==> config.mk <==
export PLATFORM = asap7
export DESIGN_NAME = sisc_mem_arb
export DESIGN_NICKNAME = d
export VERILOG_FILES = /design/src/rtl/sisc_mem_arb.sv
export SDC_FILE = /design/constraint.sdc
export NUM_CORES = 1
export LEC_CHECK = 0
export ABC_CLOCK_PERIOD_IN_PS = 360
export BUFFER_PORTS_ARGS = -buffer_cell BUFx2_ASAP7_75t_R
export CAP_MARGIN = 10
export CELL_PAD_IN_SITES_DETAIL_PLACEMENT = 0
export CELL_PAD_IN_SITES_GLOBAL_PLACEMENT = 2
export CORE_AREA = 1 1 17.6 17.8
export CORNER = TC
export CTS_CLUSTER_SIZE = 12
export DETAILED_ROUTE_END_ITERATION = 12
export DIE_AREA = 0 0 18.6 18.8
export GPL_TIMING_DRIVEN = 0
export PLACE_DENSITY_LB_ADDON = 0.05
export SLEW_MARGIN = 20
export SYNTH_ARGS = -nofsm -noshare
export SYNTH_HDL_FRONTEND = slang
export SYNTH_SLANG_ARGS = --single-unit
==> constraint.sdc <==
# times in ps, capacitances in fF
create_clock -name clk -period 360 [get_ports clk]
set_input_delay 18 -clock clk [delete_from_list [all_inputs] [get_ports clk]]
set_output_delay 18 -clock clk [all_outputs]
set_load 5 [all_outputs]
==> src/rtl/sisc_mem_arb.sv <==
// sisc_mem_arb: single-port memory arbiter and access sequencer.
// Fetch and data requesters share one fixed-latency memory, round-robin on ties.
module sisc_mem_arb #(
    parameter int AW  = 16,
    parameter int DW  = 32,
    parameter int LAT = 2
) (
    input  logic          clk,
    input  logic          rst_f,
    input  logic          if_req,
    input  logic [AW-1:0] if_addr,
    output logic          if_done,
    output logic [DW-1:0] if_rdata,
    input  logic          d_req,
    input  logic          d_we,
    input  logic [AW-1:0] d_addr,
    input  logic [DW-1:0] d_wdata,
    output logic          d_done,
    output logic [DW-1:0] d_rdata,
    output logic          mem_en,
    output logic          mem_we,
    output logic [AW-1:0] mem_addr,
    output logic [DW-1:0] mem_wdata,
    input  logic [DW-1:0] mem_rdata,
    output logic          busy
);

    typedef enum logic [1:0] {
        IDLE   = 2'd0,
        ACCESS = 2'd1,
        DONE   = 2'd2
    } state_t;

    localparam logic [3:0] CNT_INIT = 4'(LAT - 1);

    state_t        state_q, state_d;
    logic [3:0]    cnt_q, cnt_d;
    logic          last_gnt_q, last_gnt_d;
    logic          gnt_sel_q, gnt_sel_d;
    logic [AW-1:0] addr_q, addr_d;
    logic          we_q, we_d;
    logic [DW-1:0] wdata_q, wdata_d;
    logic [DW-1:0] if_rdata_q, if_rdata_d;
    logic [DW-1:0] d_rdata_q, d_rdata_d;
    logic          mem_en_q, mem_en_d;
    logic          mem_we_q, mem_we_d;
    logic          if_done_q, if_done_d;
    logic          d_done_q, d_done_d;
    logic          busy_q, busy_d;
    logic          sel;

    // Next-state: arbitrate in IDLE, count down the access, pulse done.
    always_comb begin
        state_d    = state_q;
        cnt_d      = cnt_q;
        last_gnt_d = last_gnt_q;
        gnt_sel_d  = gnt_sel_q;
        addr_d     = addr_q;
        we_d       = we_q;
        wdata_d    = wdata_q;
        if_rdata_d = if_rdata_q;
        d_rdata_d  = d_rdata_q;
        sel        = 1'b0;
        unique case (state_q)
            IDLE: begin
                if (if_req || d_req) begin
                    // Data wins when alone, or on a tie if fetch went last.
                    sel        = d_req && (!if_req || !last_gnt_q);
                    gnt_sel_d  = sel;
                    last_gnt_d = sel;
                    addr_d     = sel ? d_addr : if_addr;
                    we_d       = sel && d_we;
                    wdata_d    = sel ? d_wdata : '0;
                    cnt_d      = CNT_INIT;
                    state_d    = ACCESS;
                end
            end
            ACCESS: begin
                if (cnt_q == 4'd0) begin
                    if (!we_q) begin
                        if (gnt_sel_q) d_rdata_d = mem_rdata;
                        else           if_rdata_d = mem_rdata;
                    end
                    state_d = DONE;
                end else begin
                    cnt_d = cnt_q - 4'd1;
                end
            end
            DONE: begin
                state_d = IDLE;
            end
            default: begin
                state_d = IDLE;
            end
        endcase
    end

    // Outputs are flops decoded from the next state, so nothing is combinational.
    always_comb begin
        mem_en_d  = (state_d == ACCESS);
        mem_we_d  = (state_d == ACCESS) && we_d;
        if_done_d = (state_d == DONE) && !gnt_sel_d;
        d_done_d  = (state_d == DONE) && gnt_sel_d;
        busy_d    = (state_d != IDLE);
    end

    // State and capture registers; reset discards any in-flight access.
    always_ff @(posedge clk or posedge rst_f) begin
        if (rst_f) begin
            state_q    <= IDLE;
            cnt_q      <= '0;
            last_gnt_q <= 1'b0;
            gnt_sel_q  <= 1'b0;
            addr_q     <= '0;
            we_q       <= 1'b0;
            wdata_q    <= '0;
            if_rdata_q <= '0;
            d_rdata_q  <= '0;
            mem_en_q   <= 1'b0;
            mem_we_q   <= 1'b0;
            if_done_q  <= 1'b0;
            d_done_q   <= 1'b0;
            busy_q     <= 1'b0;
        end else begin
            state_q    <= state_d;
            cnt_q      <= cnt_d;
            last_gnt_q <= last_gnt_d;
            gnt_sel_q  <= gnt_sel_d;
            addr_q     <= addr_d;
            we_q       <= we_d;
            wdata_q    <= wdata_d;
            if_rdata_q <= if_rdata_d;
            d_rdata_q  <= d_rdata_d;
            mem_en_q   <= mem_en_d;
            mem_we_q   <= mem_we_d;
            if_done_q  <= if_done_d;
            d_done_q   <= d_done_d;
            busy_q     <= busy_d;
        end
    end

    assign mem_en    = mem_en_q;
    assign mem_we    = mem_we_q;
    assign mem_addr  = addr_q;
    assign mem_wdata = wdata_q;
    assign if_done   = if_done_q;
    assign d_done    = d_done_q;
    assign if_rdata  = if_rdata_q;
    assign d_rdata   = d_rdata_q;
    assign busy      = busy_q;

endmodule
## Word level (Yosys, flattened, before mapping)

Index checks and enable logic that the tools add are counted.
W data, S select, Z words.

| cells by class | value |
|---|---|
| add/subtract/negate cells | 1 |
| equality and inequality tests | 5 |
| muxes and demuxes | 12 |
| bitwise logic cells | 2 |
| reduce and logical (&&, ||, !) cells | 18 |

Operators with widths:

| kind | number |
|---|---|
| $mux W32 | 1 |
| $mux W16 | 1 |
| $mux W4 | 2 |
| $pmux W4 S2 | 1 |
| $reduce_and A4 Y1 | 2 |
| $logic_and A1 B1 Y1 | 5 |
| $eq A2 B1 Y1 const B | 2 |
| $logic_not A4 Y1 | 1 |
| $mux W1 | 4 |
| $mux W2 | 2 |
| $ne A2 B2 Y1 const B | 2 |
| $pmux W2 S2 | 1 |
| $reduce_bool A2 Y1 | 2 |
| $sub A4 B1 Y4 const B | 1 |
| $logic_not A1 Y1 | 3 |
| $reduce_and A3 Y1 | 1 |
| $eq A2 B2 Y1 const B | 1 |
| $logic_not A2 Y1 | 1 |
| $logic_or A1 B1 Y1 | 2 |
| $not A1 Y1 | 2 |
| $reduce_and A2 Y1 | 1 |

| storage, ports and cells | value |
|---|---|
| flip-flop bits (word level) | 126 |
| input bits | 101 |
| output and inout port bits | 117 |
| logic and storage cells | 52 |

## Logic depth before layout (Yosys ltp)

Gate-level depths: netlist of the first run.

| logic depth | value |
|---|---|
| word-level depth | 7 |
| gate-level depth with buffers | 5 |
| mapped depth without buffers | 4 |

## Worst setup path after synthesis of the first run

Ideal clock, no wire load.

| timing path | value |
|---|---|
| path type | reg-to-reg |
| start | reg state_q[1] |
| end | reg addr_q[0] (netlist: mem_addr[0]) |
| setup time | 18.9 ps |
| data arrival time | 231.8 ps |
| data required time | 341.1 ps |
| path slack | 109.2 ps |
| cell stages (with the launch flop) | 6 |
| path buffers | 2 |
| clock period less this slack | 250.8 ps |
| path through | DFFASRHQNx1 AND2x2 OA21x2 BUFx2 BUFx2 OA22x2 |

| between the ends | value |
|---|---|
| cells in the longest elaborated chain, start to end | 2 |

Ends and longest elaborated chain:

| what | RTL line | text |
|---|---|---|
| from (decl) | 36 | `state_t state_q, state_d;` |
| from (signal assigned) | 125 | `state_q <= state_d;` |
| $logic_not A2 Y1 | 64 | `unique case (state_q)` |
| $reduce_and A2 Y1 (no line) | - |  |
| to (signal assigned) | 129 | `addr_q <= addr_d;` |
| to (decl) | 40 | `logic [AW-1:0] addr_q, addr_d;` |

Every way passes these cells.
A chain may end at the register's enable or synchronous reset.

## Worst setup path in the final report of the first run

| timing path | value |
|---|---|
| start | reg state_q[1] |
| end | reg addr_q[5] (netlist: mem_addr[5]) |

Same word-level chain as after synthesis.

==> results of run 1 <==
-- synth_stat cells --
| master | instances |
|---|---|
| AND4x2 | 1 |
| INVx1 | 125 |
| NOR2x1 | 1 |
| OAI21x1 | 4 |
| OA211x2 | 1 |
| AND3x1 | 2 |
| BUFx2 | 18 |
| AO32x1 | 34 |
| INVx2 | 1 |
| OA22x2 | 16 |
| NOR3x1 | 1 |
| OA21x2 | 68 |
| TIEHIx1 | 1 |
| AND5x2 | 2 |
| BUFx6f | 12 |
| OR3x1 | 1 |
| AO21x1 | 20 |
| INVx3 | 1 |
| OR4x2 | 2 |
| OR2x2 | 64 |
| DFFASRHQNx1 | 125 |
| AOI211x1 | 1 |
| AND2x2 | 21 |
| NAND2x1 | 2 |
-- final cells by class --
class | count | area, µm² | area share [%]
clock buffer | 20 | 3.951 | 2.943
tap | 122 | 3.558 | 2.650
sequential | 125 | 47.39 | 35.30
clock inverter | 12 | 1.837 | 1.368
multi-input combinational | 241 | 24.80 | 18.47
inverter | 127 | 5.642 | 4.203
tie | 125 | 5.468 | 4.073
buffer | 30 | 3.062 | 2.281
timing repair buffer | 517 | 38.55 | 28.71
-- per-layer routing --
layer / vias up / GRT usage, %
M1: 2866 / -
M2: 3959 / 15.51
M3: 411 / 16.58
M4: 111 / 4.528
M5: 0 / 2.675
M6: 0 / 0
M7: - / 0
-- kinds of logic after synthesis --
logic type | after synthesis
buffers and inverters | 157
DFF | 125
and+or+nand+nor | 97
AOI/OAI and AO/OA | 144
other | 1
-- how the worst max path moves through the flow --
| stage | start | end | cells past startpoint |
|---|---|---|---|
| floorplan | rst_f | busy | 1 |
| global placement | rst_f | mem_wdata[21] | 2 |
| finish | state_q[1] | mem_addr[5] | 6 |
| detailed placement | state_q[1] | mem_addr[5] | 5 |
| CTS | state_q[1] | mem_addr[5] | 5 |
| global route | state_q[1] | mem_addr[5] | 6 |
-- critical path, delay by kind of cell (launching register included) --
kind,cells,cell delay (ps)
AOI/OAI and AO/OA,2,60
and+or+nand+nor,1,44
buffers and inverters,3,96
DFF,1,83
-- registers in the layout, summed over array words and instances, names as in the netlist --
register and cells:
busy 1, cnt_q 4, d_done 1, d_rdata 32, gnt_sel_q 1, if_done 1, if_rdata 32, last_gnt_q 1
mem_addr 16, mem_wdata 32, mem_we 1, state_q 2, we_q 1
-- power by group through the flow --
stage	Combinational, mW	Sequential (mW)	Clock, mW
3_3_place_gp	1.37	0.797	0
3_5_place_dp	1.39	0.795	0
5_1_grt	1.67	0.795	0.462
2_1_floorplan	1.05	0.789	0
6_report	1.59	0.785	0.441
4_1_cts	1.54	0.786	0.450
==> impl_metrics.toml, run 1 <==
[run_status]
status = "finished clean"

[floorplanning]
die_area_um2 = 349.7
ios = 218
rows = 61
die_height_um = 18.80
design.core.area_um2 = 272.2
chipWidth_um = 18.60
start_util_pct = 29.72

[timing]
min_period_over_period_pct = 85.11
whs_ps = 6.251
period_needed_ps = 306.4
hold_violations = 0
tns_ps = 0
worstMarginPinSlew_ps = 71.48
finalSetupViolations = 0
rsz0062_at_grt = "no"
relSlewSlack_pct = 77.66
max_freq_mhz = 3264
fin_ws_ps = 53.62
fin_skew_ps = 5.140
final_max_slew_viol_count = 0

[pwr]
pwr-share-clk_pct = 15.6
ir_worst_vdd_mv = 8.520
power_mw = 2.820
p_int_mw = 1.725
power.density_nw_per_um2 = 21010
swShare_pct = 38.83
power.switching_mw = 1.095
leakage_nw = 98.06
comb_power_share_pct = 56.5
p_seq_share_pct = 27.8

[cts]
clockRootBuffer = "BUFx4"
cts_tree = "done"
numCtsBuffers = 17
clock_latency_ps = 83
clkSinkCount = 125
cts_resized = 0
htreeDepth = 4
cts_hold_buf = 207
cts_buffer_depth = 2
cts_setup_buffers = 0
cts.clk_slew.worst_paths_ps = 17

[cells_and_area]
nFillCells = 1536
final_area_um2 = 134.3
layout_common_cells = "BUFx2 (532), DFFASRHQNx1 (125), TIEHIx1 (125)"
drive_above_1_share_pct = 63.24
finalNonFillerCells = 1319
antenna_cells = 0
syn_to_final_growth_pct = 65.97
layout_commonest_cell = "BUFx2"
utilization_pct = 49.33
nets = 1285

[yosys]
ys_ff_latch = 125
yosysSeqAreaShare_pct = 58.58
yosysUniqueCellTypes = 24
synth_top_area_share_pct = 58.58
synth_comb_area_leader = "compound AO/OA/AOI/OAI gates"
synth_warnings = 1
netlist_area_um2 = 80.89
synthAdderAreaFrac_pct = 0
synth.area.top_cells = "DFFASRHQNx1 (59%), OA21x2 (8.6%), OR2x2 (6.9%)"
synth_simple_gate_area_share_pct = 11.19
synth_compound_area_share_pct = 19.47
synth_top_area_cell = "DFFASRHQNx1"
syn_inst = 524
avgSynthCellArea_um2 = 0.1544
synth_xor_xnor_area_share_pct = 0

[placed_design]
post-dp-hpwl_um = 1584
dp_cells = 990
io_buffers = 217
dp_slack_ps = 75.45
placed_area_um2 = 106.8
gp_congestion = 0.5398

[global_route]
grt_pass1_wl_um = 3534
grtUsageTotal_pct = 7.984
overflow = 0
grt_pass1_vias = 7280
grt_max_degree = 42

[min_path]
hold_path_depth = 5
min_to = "mem_wdata[19]"
hold_class = "in2reg"
min_from = "d_wdata[19]"

[detailed_routing]
remaining_drc_errors = 0
viasPerCell = 5.570
firstDrtPassIters = 3
dr_total_vias = 7347
route.layer.m2.wl_um = 803
wl_um = 2272
m4_wirelength_um = 251
ant_nets = 0
highest_layer = "M5"
wl_m3_um = 1123
drtIter0Drc = 90
wl_per_cell_um = 1.723

[setup_path]
cp.arrival_ps = 370
crit_fanout = 10
slowest_stage = "DFFASRHQNx1"
cp_cell_sequence = "AND2x2 > OA21x2 > BUFx2 > BUFx2 > OA22x2 > BUFx2"
worstPathRequired_ps = 423
path_common_cell = "BUFx2"
timing.rr.start = "state_q[1]"
r2r_end = "mem_addr[5]"
critPathLaunchType = "register"
slowest_delay_ps = 83
r2r_cells = 6
cp-end-kind = "register"
path_class = "reg2reg"
rrSetupSlack_ps = 54

[job]
cap_violations = 0
No activity file was read; power rests on OpenSTA's default activity.
==> run 2, diff against run 1 <==
--- a/config.mk
+++ b/config.mk
@@ -9,12 +9,12 @@
 export BUFFER_PORTS_ARGS = -buffer_cell BUFx2_ASAP7_75t_R
 export CAP_MARGIN = 10
 export CELL_PAD_IN_SITES_DETAIL_PLACEMENT = 0
-export CELL_PAD_IN_SITES_GLOBAL_PLACEMENT = 2
-export CORE_AREA = 1 1 17.6 17.8
+export CELL_PAD_IN_SITES_GLOBAL_PLACEMENT = 1
+export CORE_AREA = 1 1 18.5 14.3
 export CORNER = TC
 export CTS_CLUSTER_SIZE = 12
 export DETAILED_ROUTE_END_ITERATION = 12
-export DIE_AREA = 0 0 18.6 18.8
+export DIE_AREA = 0 0 19.5 15.3
 export GPL_TIMING_DRIVEN = 0
 export PLACE_DENSITY_LB_ADDON = 0.05
 export SLEW_MARGIN = 20
==> impl_metrics.toml, run 2 (synthesized netlist as in run 1, its figures left out) <==
[run_status]
status = "finished clean"

[pwr]
leakage_nw = 97.76
power.density_nw_per_um2 = 21140
ir_worst_vdd_mv = 5.080

[placed_design]
io_buffers = 217
dp_cells = 964
post-dp-hpwl_um = 1549
dp_slack_ps = 79.14
placed_area_um2 = 106.1
gp_congestion = 0.5576

[floorplanning]
design.core.area_um2 = 226.0
die_area_um2 = 298.4
rows = 48
chipWidth_um = 19.50
die_height_um = 15.30
ios = 218
start_util_pct = 35.78

[global_route]
grt_pass1_vias = 7185
overflow = 0
grtUsageTotal_pct = 8.928
grt_pass1_wl_um = 3410
grt_max_degree = 43

[cts]
cts_buffer_depth = 2
cts.clk_slew.worst_paths_ps = 15
clkSinkCount = 125
htreeDepth = 4
cts_setup_buffers = 0
clockRootBuffer = "BUFx4"
clock_latency_ps = 82
numCtsBuffers = 17
cts_tree = "done"

[setup_path]
crit_fanout = 10
cp-end-kind = "register"
path_class = "reg2reg"
worstPathRequired_ps = 423
cp.arrival_ps = 367
critPathLaunchType = "register"

[timing]
tns_ps = 0
relSlewSlack_pct = 65.63
fin_ws_ps = 55.57
final_max_slew_viol_count = 0
rsz0062_at_grt = "no"
max_freq_mhz = 3285
min_period_over_period_pct = 84.56
fin_skew_ps = 4.509
finalSetupViolations = 0
period_needed_ps = 304.4
hold_violations = 0
worstMarginPinSlew_ps = 110.0

[min_path]
hold_class = "in2reg"

[cells_and_area]
nFillCells = 1236
final_area_um2 = 132.7
syn_to_final_growth_pct = 64.02
nets = 1285
antenna_cells = 0
drive_above_1_share_pct = 63.21
layout_commonest_cell = "BUFx2"
layout_common_cells = "BUFx2 (534), DFFASRHQNx1 (125), TIEHIx1 (125)"
finalNonFillerCells = 1292
utilization_pct = 58.69

[detailed_routing]
remaining_drc_errors = 0
wl_per_cell_um = 1.711
viasPerCell = 5.727
drtIter0Drc = 68
ant_nets = 0
dr_total_vias = 7399
firstDrtPassIters = 4
wl_um = 2211

[job]
cap_violations = 0
run 2: cell types whose count changed in the layout (fill, tap and decap cells not counted), sizes merged:
cell / before / now
CKINVDC: 3 / 0
INV: 136 / 135
BUF: 567 / 570
run 2: cell type report:
class                   count  area [µm²]  area share, %
flip-flops and latches    125       47.39          35.71
multi-input cells         241       24.80          18.69
well taps                  96       2.799          2.110
clock buffers              23       4.301          3.242
repair buffers            517       38.55          29.05
plain buffers              30       3.062          2.308
inverters                 127       5.642          4.253
clock inverters             8      0.6707         0.5055
tie cells                 125       5.468          4.121
run 2: final timing paths:
kind / start / end / slack, ps / depth (start not counted)
max: state_q[1] / mem_addr[6] / 56 / 6
min: d_wdata[22] / mem_wdata[22] / 8 / 5
max reg2reg: state_q[1] / mem_addr[6] / 56 / 6
min reg2reg: cnt_q[3] / cnt_q[3] / 63 / 1
max in group asynchronous: rst_f / mem_wdata[20] / 284 / 6
min in group asynchronous: rst_f / if_rdata[13] / 13 / 6
run 2: metal layers:
layer	track usage (%)	up-vias	wire length, µm
M1	-	2865	-
M2	19.46	3915	849
M3	17.34	504	1031
M4	4.390	115	243
M5	2.689	0	86
M6	0	0	0
M7	0	-	0
run 2: stage by stage:
stage | hold WS, ps | total power, mW
finish | 8.288 | 2.805
global route | 3.553 | 2.900
CTS | -41.40 | 2.746
detailed placement | 36.44 | 2.181
global placement | 44.64 | 2.168
floorplan | 28.08 | 1.839
run 2: power breakdown:
group          internal [mW]  switching, mW  total [mW]  leakage [nW]
Combinational          0.764          0.831        1.60          68.6
Clock                  0.253          0.171       0.424          7.09
Sequential             0.715         0.0701       0.785          22.0
Total                   1.73           1.07        2.80          97.8
run 2: critical path: stages (launching register included):
cell	delay, ps
DFFASRHQNx1	83
AND2x2	44
OA21x2	29
BUFx2	35
BUFx2	43
OA22x2	30
BUFx2	17
run 2: timing repair:
item,4_1_cts,5_1_grt
hold buffers,200,97
gates resized for setup,0,0
hold endpoints to repair,241,36
